File: src/rtl/pdm_speaker_pkg.sv
// -----------------------------------------------------------------------------
// pkg_pdm_speaker
// Shared definitions for the PDM speaker peripheral:
//   - Wishbone controller/peripheral bundle types (iWishbone_Ctrl, iWishbone_Peri)
//   - register address map, STATUS/CTRL bit positions
//   - midscale helper (2^(W-1), the "silence" code of an offset-binary sample)
// -----------------------------------------------------------------------------
package pkg_pdm_speaker;

    localparam int WB_DW = 32;
    localparam int WB_AW = 32;

    // Controller -> peripheral
    typedef struct packed {
        logic             stb;
        logic             we;
        logic [WB_AW-1:0] adr;
        logic [WB_DW-1:0] dat;
    } iWishbone_Ctrl;

    // Peripheral -> controller
    typedef struct packed {
        logic             ack;
        logic [WB_DW-1:0] dat;
    } iWishbone_Peri;

    typedef enum logic [1:0] {
        REG_DATA   = 2'd0,
        REG_STATUS = 2'd1,
        REG_CTRL   = 2'd2,
        REG_NONE   = 2'd3
    } reg_addr_e;

    localparam int STAT_EMPTY    = 0;
    localparam int STAT_FULL     = 1;
    localparam int STAT_UNDERRUN = 2;
    localparam int STAT_OVERFLOW = 3;
    localparam int STAT_LEVEL    = 8;

    localparam int CTRL_ENABLE   = 0;
    localparam int CTRL_IRQ_EN   = 1;

    // Midscale code for a sample of the given width.
    function automatic logic [WB_DW-1:0] midscale(input int bits);
        return WB_DW'(1) << (bits - 1);
    endfunction

endpackage

File: src/rtl/pdm_speaker_fifo.sv
// -----------------------------------------------------------------------------
// pdm_fifo
// Synchronous first-word-fall-through sample FIFO. The head entry is always
// visible on pop_data while not empty. A push into a full FIFO is accepted
// only when a pop happens in the same cycle.
// Ports:
//   clk, rst_n          clock, synchronous active-low reset
//   push, push_data     write request and data
//   pop                 consume the head entry (ignored when empty)
//   pop_data            head entry
//   full, empty, level  occupancy status
// -----------------------------------------------------------------------------
module pdm_fifo #(
    parameter int W     = 16,
    parameter int DEPTH = 16
) (
    input  logic                     clk,
    input  logic                     rst_n,
    input  logic                     push,
    input  logic [W-1:0]             push_data,
    input  logic                     pop,
    output logic [W-1:0]             pop_data,
    output logic                     full,
    output logic                     empty,
    output logic [$clog2(DEPTH):0]   level
);

    localparam int AW = $clog2(DEPTH);
    localparam int LW = AW + 1;

    logic [W-1:0]  mem [DEPTH];
    logic [AW-1:0] wr_ptr_reg;
    logic [AW-1:0] rd_ptr_reg;
    logic [LW-1:0] level_reg;
    logic          do_push;
    logic          do_pop;

    assign empty   = (level_reg == '0);
    assign full    = (level_reg == LW'(DEPTH));
    assign level   = level_reg;
    assign do_pop  = pop && !empty;
    assign do_push = push && (!full || do_pop);

    always_ff @(posedge clk) begin
        if (!rst_n) begin
            wr_ptr_reg <= '0;
            rd_ptr_reg <= '0;
            level_reg  <= '0;
        end else begin
            if (do_push) begin
                wr_ptr_reg <= wr_ptr_reg + 1'b1;
            end
            if (do_pop) begin
                rd_ptr_reg <= rd_ptr_reg + 1'b1;
            end
            case ({do_push, do_pop})
                2'b10:   level_reg <= level_reg + 1'b1;
                2'b01:   level_reg <= level_reg - 1'b1;
                default: level_reg <= level_reg;
            endcase
        end
    end

    // Storage carries no reset; validity is tracked by the pointers.
    always_ff @(posedge clk) begin
        if (do_push) begin
            mem[wr_ptr_reg] <= push_data;
        end
    end

    // Fall-through head: small depth, read straight from the array.
    assign pop_data = mem[rd_ptr_reg];

endmodule

File: src/rtl/pdm_speaker.sv
// -----------------------------------------------------------------------------
// pdm_speaker
// Wishbone-attached PCM-to-PDM converter for a class-D speaker amplifier.
// PCM samples written to DATA are queued in a FIFO and fed, one per pOsr PDM
// bits, to a first-order sigma-delta modulator clocked by a divided bit clock.
// Ports:
//   clk       system / Wishbone clock
//   rst_n     synchronous active-low reset
//   wb_p      Wishbone peripheral side (ack = stb, zero-wait; read data)
//   wb_c      Wishbone controller side (stb, we, adr, dat)
//   pdm_clk   PDM bit clock to the amplifier
//   pdm_data  PDM bitstream (updates on the pdm_clk falling toggle)
//   irq       level interrupt: enable & irq_en & FIFO at or below half full
// Register map (adr[1:0]): 0 DATA (wr), 1 STATUS (rd, W1C bits 2/3),
//   2 CTRL (bit0 enable, bit1 irq_en), 3 reserved (reads 0).
// Build option: define PDM_SPEAKER_SIGNED_EN for two's-complement samples
//   (MSB inverted on entry to the modulator); otherwise offset-binary.
// -----------------------------------------------------------------------------
module pdm_speaker
    import pkg_pdm_speaker::*;
#(
    parameter int pWbHz      = 0,
    parameter int pPdmHz     = 3000000,
    parameter int pAudioBits = 16,
    parameter int pOsr       = 64,
    parameter int pFifoDepth = 16
) (
    input  logic          clk,
    input  logic          rst_n,
    output iWishbone_Peri wb_p,
    input  iWishbone_Ctrl wb_c,
    output logic          pdm_clk,
    output logic          pdm_data,
    output logic          irq
);

    localparam int W       = pAudioBits;
    localparam int DIV_RAW = pWbHz / pPdmHz / 2;
    // A misconfigured ratio below 1 degrades to toggling every clock.
    localparam int DIV_T   = (DIV_RAW < 1) ? 1 : DIV_RAW;
    localparam int DW      = (DIV_T > 1) ? $clog2(DIV_T) : 1;
    localparam int BW      = (pOsr > 1) ? $clog2(pOsr) : 1;
    localparam int LW      = $clog2(pFifoDepth) + 1;

    localparam logic [W-1:0]  MID      = W'(midscale(W));
    localparam logic [DW-1:0] DIV_LAST = DW'(DIV_T - 1);
    localparam logic [BW-1:0] BIT_LAST = BW'(pOsr - 1);

`ifdef PDM_SPEAKER_SIGNED_EN
    // Two's complement -> offset binary: flipping the MSB maps 0 to midscale.
    localparam logic [W-1:0] SAMPLE_XOR = MID;
`else
    localparam logic [W-1:0] SAMPLE_XOR = '0;
`endif

    // ---------------------------------------------------------------- state
    logic          enable_reg;
    logic          irq_en_reg;
    logic          underrun_reg;
    logic          overflow_reg;
    logic [DW-1:0] div_reg;
    logic          pdm_clk_reg;
    logic          pdm_data_reg;
    logic [BW-1:0] bit_cnt_reg;
    logic [W-1:0]  acc_reg;
    logic [W-1:0]  sample_reg;

    // ---------------------------------------------------------------- bus
    logic [1:0]       sel;
    logic             bus_wr;
    logic             data_wr;
    logic             status_wr;
    logic             ctrl_wr;
    logic [WB_DW-1:0] rd_dat;
    logic             unused_bits;

    // ---------------------------------------------------------------- fifo
    logic          fifo_pop;
    logic [W-1:0]  fifo_dout;
    logic          fifo_full;
    logic          fifo_empty;
    logic [LW-1:0] fifo_level;

    // ---------------------------------------------------------------- datapath
    logic          strobe;
    logic          wrap;
    logic          overflow_set;
    logic [W-1:0]  sample_conv;

    assign sel       = wb_c.adr[1:0];
    assign bus_wr    = wb_c.stb && wb_c.we;
    assign data_wr   = bus_wr && (sel == REG_DATA);
    assign status_wr = bus_wr && (sel == REG_STATUS);
    assign ctrl_wr   = bus_wr && (sel == REG_CTRL);

    // Only the low address bits and the low data bits are decoded.
    assign unused_bits = ^{wb_c.adr, wb_c.dat};

    // Strobe marks the 1->0 toggle of the bit clock; wrap is the last bit of
    // a sample period, where the next sample is fetched.
    assign strobe       = enable_reg && (div_reg == DIV_LAST) && pdm_clk_reg;
    assign wrap         = strobe && (bit_cnt_reg == BIT_LAST);
    assign fifo_pop     = wrap && !fifo_empty;
    assign overflow_set = data_wr && fifo_full && !fifo_pop;
    assign sample_conv  = fifo_dout ^ SAMPLE_XOR;

    pdm_fifo #(
        .W     (W),
        .DEPTH (pFifoDepth)
    ) u_fifo (
        .clk       (clk),
        .rst_n     (rst_n),
        .push      (data_wr),
        .push_data (wb_c.dat[W-1:0]),
        .pop       (fifo_pop),
        .pop_data  (fifo_dout),
        .full      (fifo_full),
        .empty     (fifo_empty),
        .level     (fifo_level)
    );

    // Control and sticky status. A flag event in the same cycle as its
    // W1C clear wins, so no event is ever lost.
    always_ff @(posedge clk) begin
        if (!rst_n) begin
            enable_reg   <= 1'b0;
            irq_en_reg   <= 1'b0;
            underrun_reg <= 1'b0;
            overflow_reg <= 1'b0;
        end else begin
            if (ctrl_wr) begin
                enable_reg <= wb_c.dat[CTRL_ENABLE];
                irq_en_reg <= wb_c.dat[CTRL_IRQ_EN];
            end
            underrun_reg <= (underrun_reg & ~(status_wr & wb_c.dat[STAT_UNDERRUN]))
                          | (wrap & fifo_empty);
            overflow_reg <= (overflow_reg & ~(status_wr & wb_c.dat[STAT_OVERFLOW]))
                          | overflow_set;
        end
    end

    // Divider, bit counter and first-order modulator. While disabled every
    // counter is parked at 0 so re-enabling restarts from a known phase.
    always_ff @(posedge clk) begin
        if (!rst_n) begin
            div_reg      <= '0;
            pdm_clk_reg  <= 1'b0;
            pdm_data_reg <= 1'b0;
            bit_cnt_reg  <= '0;
            acc_reg      <= '0;
            sample_reg   <= MID;
        end else if (!enable_reg) begin
            div_reg      <= '0;
            pdm_clk_reg  <= 1'b0;
            pdm_data_reg <= 1'b0;
            bit_cnt_reg  <= '0;
            acc_reg      <= '0;
        end else begin
            if (div_reg == DIV_LAST) begin
                div_reg     <= '0;
                pdm_clk_reg <= ~pdm_clk_reg;
            end else begin
                div_reg <= div_reg + 1'b1;
            end
            if (strobe) begin
                // Carry out of the accumulator is the output bit.
                {pdm_data_reg, acc_reg} <= {1'b0, acc_reg} + {1'b0, sample_reg};
                if (wrap) begin
                    bit_cnt_reg <= '0;
                    sample_reg  <= fifo_empty ? MID : sample_conv;
                end else begin
                    bit_cnt_reg <= bit_cnt_reg + 1'b1;
                end
            end
        end
    end

    // Register read mux.
    always_comb begin
        rd_dat = '0;
        case (reg_addr_e'(sel))
            REG_STATUS: begin
                rd_dat[STAT_EMPTY]        = fifo_empty;
                rd_dat[STAT_FULL]         = fifo_full;
                rd_dat[STAT_UNDERRUN]     = underrun_reg;
                rd_dat[STAT_OVERFLOW]     = overflow_reg;
                rd_dat[STAT_LEVEL +: LW]  = fifo_level;
            end
            REG_CTRL: begin
                rd_dat[CTRL_ENABLE] = enable_reg;
                rd_dat[CTRL_IRQ_EN] = irq_en_reg;
            end
            default: rd_dat = '0;
        endcase
    end

    assign wb_p.ack = wb_c.stb;
    assign wb_p.dat = rd_dat;

    assign pdm_clk  = pdm_clk_reg;
    assign pdm_data = pdm_data_reg;
    assign irq      = enable_reg && irq_en_reg && (fifo_level <= LW'(pFifoDepth / 2));

endmodule

File: config.mk
export PLATFORM = ihp-sg13g2
export DESIGN_NAME = pdm_speaker
export DESIGN_NICKNAME = d
export VERILOG_FILES = /design/src/rtl/pdm_speaker_pkg.sv /design/src/rtl/pdm_speaker_fifo.sv /design/src/rtl/pdm_speaker.sv
export SDC_FILE = /design/constraint.sdc
export NUM_CORES = 1
export LEC_CHECK = 0
export BUFFER_PORTS_ARGS = -buffer_cell sg13g2_buf_4
export CAP_MARGIN = 20
export CORE_AREA = 22 22 235 238
export DETAILED_ROUTE_END_ITERATION = 10
export DIE_AREA = 0 0 257 260
export GPL_TIMING_DRIVEN = 0
export PLACE_DENSITY = 0.87
export SLEW_MARGIN = 20
export SYNTH_ARGS = -nofsm -noshare
export SYNTH_HDL_FRONTEND = slang
export SYNTH_HIERARCHICAL = 1
export SYNTH_SLANG_ARGS = --single-unit
File: constraint.sdc
create_clock -name clk -period 6.1 [get_ports clk]
set_input_delay 0.305 -clock clk [delete_from_list [all_inputs] [get_ports clk]]
set_output_delay 0.305 -clock clk [all_outputs]
set_load 0.005 [all_outputs]
==> metrics.txt, run 1 <==
status finished, final reports clean; # nets final 1764; Worst Setup EP u_fifo/mem[7][10]$_DFFE_PP_; clk_skew 0.00867 ns; Global Route Usage Sum 0.110; R2R cell count 16; Slew @ Worst Pin 0.549 ns; setup ws final 3.11 ns; post-synthesis compound-gate area fraction 0.0322; mux cell area share after synthesis 0.272; Tap Cells 0; switching power 0.693 mW; final WL 56500 um; Vias 10500; CTS tree built; Static Leak 933 nW; Antenna Cells 0; worst setup path start u_fifo/level[0]$_SDFFE_PN0P_; Via density 6.19; number of fill cells 1631; CP max stage cell buf_1; CP delay by family, top buffers and inverters; Worst Path Arrival 3.17 ns; Rel. slew slack 0.781; RSZ-0062 raised after global routing false; post-synthesis xor/xnor area fraction 0.0180; worst slack, placed 3.12 ns; Iter 0 DRT Violations 636; Antenna Violating Nets Remaining 0; max frequency 334 MHz; core area 45000 um^2; largest net degree at the start of global routing 9; Largest register FFs 256; most frequent CP cell buf_1; Yosys reg bits 318; CTS H-tree lvls 3; share of cells above drive strength 1 0.0838; grt total ovfl 0; largest family of logic cells by synthesized area multiplexers; Post-CTS Setup Bufs 0; WP depth 16; vias in the first global route 10800; Bufs and invs on worst path 9; Port-buffer cells 22; Mapped Avg Cell Area 23.8 um^2; # rows 56; Critical Path Sink Type flip-flop; Req. time, crit path 6.28 ns; Fin. Hold Viols 0; Final GP Congestion 0.510; CTS buffer count 49; reg2reg setup slack 3.11 ns; worst vdd ir 2810 uV; Main synth FF type dfrbpq_1; R2R Path End u_fifo/mem[7][10]$_DFFE_PP_; total power 4.70 mW; combinational cell fraction of total power 0.036; switching fraction of total power 0.147; fin. max-slew vios 0; clk slew on worst S/H paths 0.02 ns; final core occ 0.761; TNS Setup 0 ns; Seq pwr share 0.614; Yosys warnings 4; crit share post-route 0.490; kind of critical path flip-flop to flip-flop; antenna violations before repair 0; maximum clock path buffer count 3; crit-path cells buf_8 > buf_1 > nor4_2 > nand2_1 > inv_1 > buf_1 > buf_1 > nor2_1 > buf_2 > nor2b_1 > a21oi_2 > nand2_1 > buf_4 > buf_8 > buf_1 > mux2_1; hold_buf cts 0; Clock Latency Late Sink 0.31 ns; io pins 104; synth unique cells 40; setup violation total in the final timing report 0; Worst Path Max Fanout 8; sequential area share after synthesis 0.537; Hold Startpoint wb_c[0]; Power per Cell Area 137 nW/um^2; WL/cell 33.3 um; Max Cap Viol 0; clock sinks 318; Final HPWL DP 42600 um; Die Wd 257 um; DRC 0; Power Internal 4.01 mW; Hold Crit Class primary input to flip-flop; PostCTS Resize Cnt 0; Critical R2R Launch u_fifo/level[0]$_SDFFE_PN0P_; initial core utilization 0.644; first-pass GRT wire length 83900 um; Simple-Gate Fraction of Synth Area 0.0784; fin crit period 2.99 ns; die area 66800 um^2; area delta synth->final 18.2%; clock tree root driver cell buf_8; max-fanout violation count 0; Synth Cell Area 29000 um^2; Pre-antenna DRT Iters 5; die height 260 um; part of the power in the clock network 0.350; Crit path largest cell delay 0.40 ns; Post-Syn Instances 1220; Setup crit start kind flip-flop
[power by group through the flow]
stage | logic, mW | registers (mW) | clock network [mW]
after floorplan | 0.115 | 2.90 | 0
after global placement | 0.148 | 2.91 | 0
after detailed placement | 0.158 | 2.91 | 0
after CTS | 0.160 | 2.89 | 1.65
after global routing | 0.182 | 2.89 | 1.71
final | 0.167 | 2.89 | 1.65
[worst min-delay path, cell delays in order]
cell and delay [ns]:
buf_4 0.06, mux2_1 0.11, and2_1 0.07
[Yosys cell counts, drive strengths merged (5+ instances only)]
| cell | count | share of area |
|---|---|---|
| xnor2 | 25 | 0.013 |
| nand3 | 13 | 0.0041 |
| inv | 38 | 0.0071 |
| nor3 | 34 | 0.012 |
| nor2 | 69 | 0.018 |
| o21ai | 35 | 0.011 |
| buf | 134 | 0.054 |
| and2 | 25 | 0.0078 |
| nor4 | 8 | 0.0049 |
| a22oi | 11 | 0.0041 |
| mux4 | 80 | 0.11 |
| a221oi | 6 | 0.0030 |
| or3 | 5 | 0.0022 |
| nand2b | 7 | 0.0022 |
| nor2b | 27 | 0.0086 |
| xor2 | 11 | 0.0055 |
| mux2 | 266 | 0.17 |
| nand2 | 47 | 0.012 |
| dfrbpq | 318 | 0.54 |
| a21oi | 36 | 0.012 |
[cell type report]
cell class              count  area [um^2]  area share
flip-flops and latches    318        15600       0.455
multi-input cells         727        11600       0.339
tie cells                 342         2480      0.0724
clock buffers              49         2030      0.0591
plain buffers             134         1580      0.0460
repair buffers             86          784      0.0229
inverters                  38          207     0.00604
clock inverters             1         7.26    0.000212
[worst min-delay path by stage]
stage / end / depth (start not counted)
finish: enable_reg$_SDFFE_PN0P_ / 3
floorplan: underrun_reg$_SDFF_PN0_ / 2
detailed placement: underrun_reg$_SDFF_PN0_ / 2
CTS: enable_reg$_SDFFE_PN0P_ / 3
global route: enable_reg$_SDFFE_PN0P_ / 3
global placement: underrun_reg$_SDFF_PN0_ / 2
[stage by stage]
| stage | hold WS [ns] | cell area, um^2 | std cells |
|---|---|---|---|
| floorplan | 0.281 | 31400 | 1559 |
| global placement | 0.298 | 31800 | 1581 |
| detailed placement | 0.303 | 32200 | 1645 |
| CTS | 0.243 | 34300 | 1695 |
| global route | 0.239 | 34300 | 1695 |
| finish | 0.267 | 34300 | 1695 |
[kinds of logic after synthesis]
logic type,after synthesis
flip-flops,318
other,3
AO/OA/AOI/OAI,92
buffers and inverters,172
XOR/XNOR,36
AND/OR/NAND/NOR,253
multiplexers,346
[placed cells by master (no fill, tap or decap), types with 7 or more instances in the layout]
master and n:
dfrbpq_1 318, tiehi 318, mux2_1 266, buf_1 150, mux4_1 80, nor2_1 67
nand2_1 45, buf_16 42, inv_1 38, buf_8 37, o21ai_1 35, nor3_1 30
a21oi_1 30, buf_4 29, nor2b_1 26, and2_1 25, xnor2_1 25, tielo 24
nand3_1 13, a22oi_1 11, xor2_1 11, buf_2 11, nand2b_1 7
[layer usage]
metal	track usage	wire length [um]
Metal2	0.279	29700
Metal3	0.169	24300
Metal4	0.00379	2470
Metal5	0	0
Note: power is estimated with default switching activity, not from simulation.
==> inputs of run 2 (changes only) <==
--- a/config.mk
+++ b/config.mk
@@ -7,11 +7,11 @@
 export LEC_CHECK = 0
 export BUFFER_PORTS_ARGS = -buffer_cell sg13g2_buf_4
 export CAP_MARGIN = 20
-export CORE_AREA = 22 22 235 238
+export CORE_AREA = 22 22 243 246
 export DETAILED_ROUTE_END_ITERATION = 10
-export DIE_AREA = 0 0 257 260
+export DIE_AREA = 0 0 265 268
 export GPL_TIMING_DRIVEN = 0
-export PLACE_DENSITY = 0.87
+export PLACE_DENSITY = 0.81
 export SLEW_MARGIN = 20
 export SYNTH_ARGS = -nofsm -noshare
 export SYNTH_HDL_FRONTEND = slang
==> constraint.sdc (replaced) <==
create_clock -name clk -period 3.12 [get_ports clk]
set_input_delay 0.156 -clock clk [delete_from_list [all_inputs] [get_ports clk]]
set_output_delay 0.156 -clock clk [all_outputs]
set_load 0.005 [all_outputs]
==> metrics.txt, run 2 (synthesized netlist as in run 1, its figures left out) <==
status finished, final reports clean; PostCTS Resize Cnt 0 (unchanged); Via density 6.09 (-1.7%); CTS tree built; max-fanout violation count 0 (unchanged); reg2reg setup slack 0.25 ns (-2.86 ns); kind of critical path flip-flop to flip-flop; clk slew on worst S/H paths 0.03 ns (about the same); Bufs and invs on worst path 9 (unchanged); hold_buf cts 0 (unchanged); Fin. Hold Viols 0 (unchanged); CP delay by family, top buffers and inverters; Port-buffer cells 22 (unchanged); fin crit period 2.87 ns (-0.115 ns); Tap Cells 0 (unchanged); crit-path cells buf_8 > buf_1 > nor4_2 > nand2_1 > inv_1 > buf_1 > buf_1 > nor2_1 > buf_2 > nor2b_1 > a21oi_2 > nand2_1 > buf_4 > buf_8 > buf_1 > mux2_1; Worst Path Max Fanout 8 (unchanged); Power per Cell Area 268 nW/um^2 (+95%); Final HPWL DP 42100 um (-1.3%); Hold Crit Class primary input to flip-flop; worst vdd ir 9340 uV (+230%); vias in the first global route 10800 (+0.11%); # nets final 1764 (unchanged); Antenna Violating Nets Remaining 0 (unchanged); Post-DP Area 32200 um^2 (unchanged); die area 71000 um^2 (+6.3%); antenna violations before repair 0 (unchanged); Critical Path Sink Type flip-flop; Setup crit start kind flip-flop; setup ws final 0.245 ns (-2.86 ns); Max Cap Viol 0 (unchanged); Slew @ Worst Pin 0.591 ns (+0.0419 ns); die height 268 um (+3.1%); clock sinks 318 (unchanged); clock tree root driver cell buf_8; # rows 59 (+5.4%); most frequent cells in the layout 318 x dfrbpq_1, 318 x tiehi, 266 x mux2_1; grt total ovfl 0 (unchanged); Pre-antenna DRT Iters 5 (unchanged); DRC 0 (unchanged); largest net degree at the start of global routing 9 (unchanged); total power 9.18 mW (+95%); area delta synth->final 18.3% (about the same); Req. time, crit path 3.31 ns (-2.97 ns); clk_skew 0.00669 ns (-0.00198 ns); most frequent CP cell buf_1; Rel. slew slack 0.764 (-0.0167); fin. max-slew vios 0 (unchanged); Post-CTS Setup Bufs 0 (unchanged); Clock Latency Late Sink 0.31 ns (about the same); Largest register FFs 256 (unchanged); maximum clock path buffer count 3 (unchanged); core area 49200 um^2 (+9.4%); Global Route Usage Sum 0.105 (-0.00502); CTS buffer count 49 (unchanged); worst hold margin 0.115 ns (-0.152 ns); Antenna Cells 0 (unchanged); initial core utilization 0.589 (-0.0553); share of cells above drive strength 1 0.0920 (+0.00826); TNS Setup 0 ns (unchanged); setup violation total in the final timing report 0 (unchanged); Final GP Congestion 0.497 (-2.7%); WL/cell 33.4 um (+0.31%); max frequency 348 MHz (+4.0%); Worst Path Arrival 3.06 ns (-0.11 ns); RSZ-0062 raised after global routing false; final WL 56600 um (+0.31%); CTS H-tree lvls 3 (unchanged); Die Wd 265 um (+3.1%); Iter 0 DRT Violations 562 (-12%); worst slack, placed 0.152 ns (-2.97 ns); CP max stage cell nor4_2; crit share post-route 0.921 (+0.431); Static Leak 1170 nW (+25%); post-route cell area 34300 um^2 (about the same); first-pass GRT wire length 84000 um (+0.13%); Crit path largest cell delay 0.34 ns (-0.06 ns); io pins 104 (unchanged); Vias 10300 (-1.7%)
[run 2: changes by cell type in the layout (fill, tap and decap cells not counted)]
cell,previous run,this run
buf_2,11,25
buf_1,150,136
[run 2: routing by layer]
layer	track usage	part of all wire	vias up	wire length, um
Metal4	0.00358	0.035	2	2000
Metal2	0.258	0.52	4792	29400
Metal3	0.168	0.45	267	25200
Metal1	-	-	5263	-
Metal5	0	0.000053	-	3
[run 2: where the power goes]
part | internal [mW] | switching (mW)
combinational | 0.148 | 0.173
clock | 2.07 | 1.15
sequential | 5.61 | 0.0248
[run 2: cell type report]
| class | instances | area, um^2 |
|---|---|---|
| Inverter | 38 | 207 |
| Buffer | 134 | 1580 |
| Timing Repair Buffer | 86 | 809 |
| Tie cell | 342 | 2480 |
| Clock buffer | 49 | 2030 |
| Sequential cell | 318 | 15600 |
| Fill cell | 2078 | 15000 |
| Clock inverter | 1 | 7.26 |
| Multi-Input combinational cell | 727 | 11600 |
[run 2: metrics by stage]
stage / instances / utilization
2_1_floorplan: 1559 / -
3_3_place_gp: 1581 / 0.645
3_5_place_dp: 1645 / 0.655
4_1_cts: 1695 / 0.696
5_1_grt: 1695 / 0.696
6_report: 1695 / 0.696
[run 2: path summary, 6_finish.rpt]
check,from,endpoint,cells after the start
hold reg to reg,u_fifo/mem[13][15]$_DFFE_PP_,u_fifo/mem[13][15]$_DFFE_PP_,1
setup reg to reg,u_fifo/level[0]$_SDFFE_PN0P_,u_fifo/mem[11][6]$_DFFE_PP_,16
setup / recovery,u_fifo/level[0]$_SDFFE_PN0P_,u_fifo/mem[11][6]$_DFFE_PP_,16
hold / removal,wb_c[15],u_fifo/mem[3][15]$_DFFE_PP_,2
==> inputs of run 3 (changes only) <==
--- a/config.mk
+++ b/config.mk
@@ -5,7 +5,7 @@
 export SDC_FILE = /design/constraint.sdc
 export NUM_CORES = 1
 export LEC_CHECK = 0
-export BUFFER_PORTS_ARGS = -buffer_cell sg13g2_buf_4
+export BUFFER_PORTS_ARGS = -buffer_cell sg13g2_buf_2
 export CAP_MARGIN = 20
 export CORE_AREA = 22 22 243 246
 export DETAILED_ROUTE_END_ITERATION = 10
==> metrics.txt, run 3 (synthesized netlist as in run 1, its figures left out) <==
status finished, final reports clean; Fin. Hold Viols 0 (unchanged); crit-path cells buf_8 > buf_1 > nor4_2 > nand2_1 > inv_1 > buf_1 > buf_1 > nor2_1 > buf_2 > nor2b_1 > and2_1 > buf_8 > nor3_2 > nand3_1 > buf_8 > buf_16 > buf_1 > mux2_1; initial core utilization 0.589 (unchanged); io pins 104 (unchanged); Critical Path Sink Type flip-flop; clk slew on worst S/H paths 0.03 ns (about the same); worst vdd ir 2150 uV (-77%); clk_skew 0.00808 ns (+0.00140 ns); Tap Cells 0 (unchanged); Via density 6.07 (-0.30%); Vias 10300 (-0.30%); highest metal used Metal5; Iter 0 DRT Violations 573 (+2.0%); antenna violations before repair 0 (unchanged); DRC 0 (unchanged); largest net degree at the start of global routing 9 (unchanged); Final HPWL DP 42000 um (-0.30%); max frequency 346 MHz (-0.49%); most frequent cells in the layout 318 x dfrbpq_1, 318 x tiehi, 266 x mux2_1; core area 49200 um^2 (unchanged); maximum clock path buffer count 3 (unchanged); hold_buf cts 0 (unchanged); WL/cell 32.8 um (-1.8%); setup violation total in the final timing report 0 (unchanged); die height 268 um (unchanged); CTS H-tree lvls 3 (unchanged); Global Route Usage Sum 0.102 (-0.00305); CTS buffer count 49 (unchanged); vias in the first global route 10700 (-1.1%); Largest register FFs 256 (unchanged); # rows 59 (unchanged); CP max stage cell nor4_2; Metal4 wire length 1700 um (-15%); Pre-antenna DRT Iters 5 (unchanged); Crit path largest cell delay 0.32 ns (-0.02 ns); Final GP Congestion 0.496 (about the same); Static Leak 1180 nW (+0.78%); Rel. slew slack 0.768 (+0.00345); Max Cap Viol 0 (unchanged); fin. max-slew vios 0 (unchanged); RSZ-0062 raised after global routing false; grt total ovfl 0 (unchanged); kind of critical path flip-flop to flip-flop; Metal3 wire len 25100 um (-0.68%); Worst Path Max Fanout 8 (unchanged); fin crit period 2.89 ns (+0.0142 ns); TNS Setup 0 ns (unchanged); CTS tree built; Setup crit start kind flip-flop; area delta synth->final 17.9%; clock tree root driver cell buf_8; Antenna Violating Nets Remaining 0 (unchanged); Hold Crit Class primary input to flip-flop; Antenna Cells 0 (unchanged); max-fanout violation count 0 (unchanged); # nets final 1764 (unchanged); worst hold margin 0.123 ns (+0.00764 ns); final WL 55600 um (-1.8%); Port-buffer cells 22 (unchanged); share of cells above drive strength 1 0.0897 (-0.00236); clock sinks 318 (unchanged); Clock Latency Late Sink 0.31 ns (about the same); first-pass GRT wire length 81900 um (-2.5%); most frequent CP cell buf_1; Req. time, crit path 3.30 ns (about the same); Power per Cell Area 269 nW/um^2 (+0.28%); Metal2 wire length 28800 um (-2.1%); Die Wd 265 um (unchanged); Slew @ Worst Pin 0.582 ns (-0.00865 ns); crit share post-route 0.926 (+0.00457); die area 71000 um^2 (unchanged); Worst Path Arrival 3.07 ns (about the same); number of fill cells 2067 (-0.53%)
[run 3: changes by cell type in the layout (fill, tap and decap cells not counted)]
cell   previous run  this run
buf_4            29         7
buf_2            25        43
buf_1           136       140
[run 3: area by class of cell]
cell class	count	area (um^2)	area share
buffer	134	1580	0.0462
multi-input combinational	727	11600	0.340
clock buffer	49	2030	0.0593
timing repair buffer	86	682	0.0200
clock inverter	1	7.26	0.000212
tie	342	2480	0.0727
sequential	318	15600	0.456
inverter	38	207	0.00605
[run 3: final timing paths]
check	from	endpoint	slack, ns	cells past startpoint
hold reg to reg	u_fifo/mem[15][15]$_DFFE_PP_	u_fifo/mem[15][15]$_DFFE_PP_	0.32	1
hold / removal	wb_c[15]	u_fifo/mem[3][15]$_DFFE_PP_	0.12	2
setup reg to reg	u_fifo/level[0]$_SDFFE_PN0P_	u_fifo/mem[13][13]$_DFFE_PP_	0.23	18
setup / recovery	u_fifo/level[0]$_SDFFE_PN0P_	u_fifo/mem[13][13]$_DFFE_PP_	0.23	18
[run 3: power by group]
part           total, mW  internal, mW  switching (mW)
sequential          5.64          5.61          0.0253
clock               3.22          2.07            1.15
combinational      0.317         0.145           0.171
total               9.17          7.83            1.34
[run 3: worst max-delay path, delay by kind of cell, from the launching register on]
kind | cells | cell delay (ns)
multiplexers | 1 | 0.24
buffers and inverters | 10 | 1.30
flip-flops | 1 | 0.20
AND/OR/NAND/NOR | 7 | 1.02
[run 3: through the flow]
step | instance area (um^2) | util | std cells | power, mW | setup WS, ns
floorplan | 31400 | - | 1559 | 5.90 | 1.08
global placement | 31600 | 0.643 | 1581 | 5.97 | 0.717
detailed placement | 32100 | 0.652 | 1645 | 5.99 | 0.169
CTS | 34100 | 0.693 | 1695 | 9.18 | 0.140
global route | 34200 | 0.694 | 1695 | 9.35 | 0.0000611
finish | 34200 | 0.694 | 1695 | 9.17 | 0.231
[run 3: metal layers]
| metal | up-vias | GRT usage |
|---|---|---|
| Metal3 | 251 | 0.166 |
| Metal5 | - | 0.0000489 |
| Metal1 | 5278 | - |
| Metal2 | 4760 | 0.250 |
| Metal4 | 4 | 0.00134 |
[run 3: what timing repair did]
| item | 4_1_cts | 5_1_grt |
|---|---|---|
| setup endpoints to repair | 0 | 54 |
| setup buffers | 0 | 0 |
| gates resized for setup | 0 | 10 |
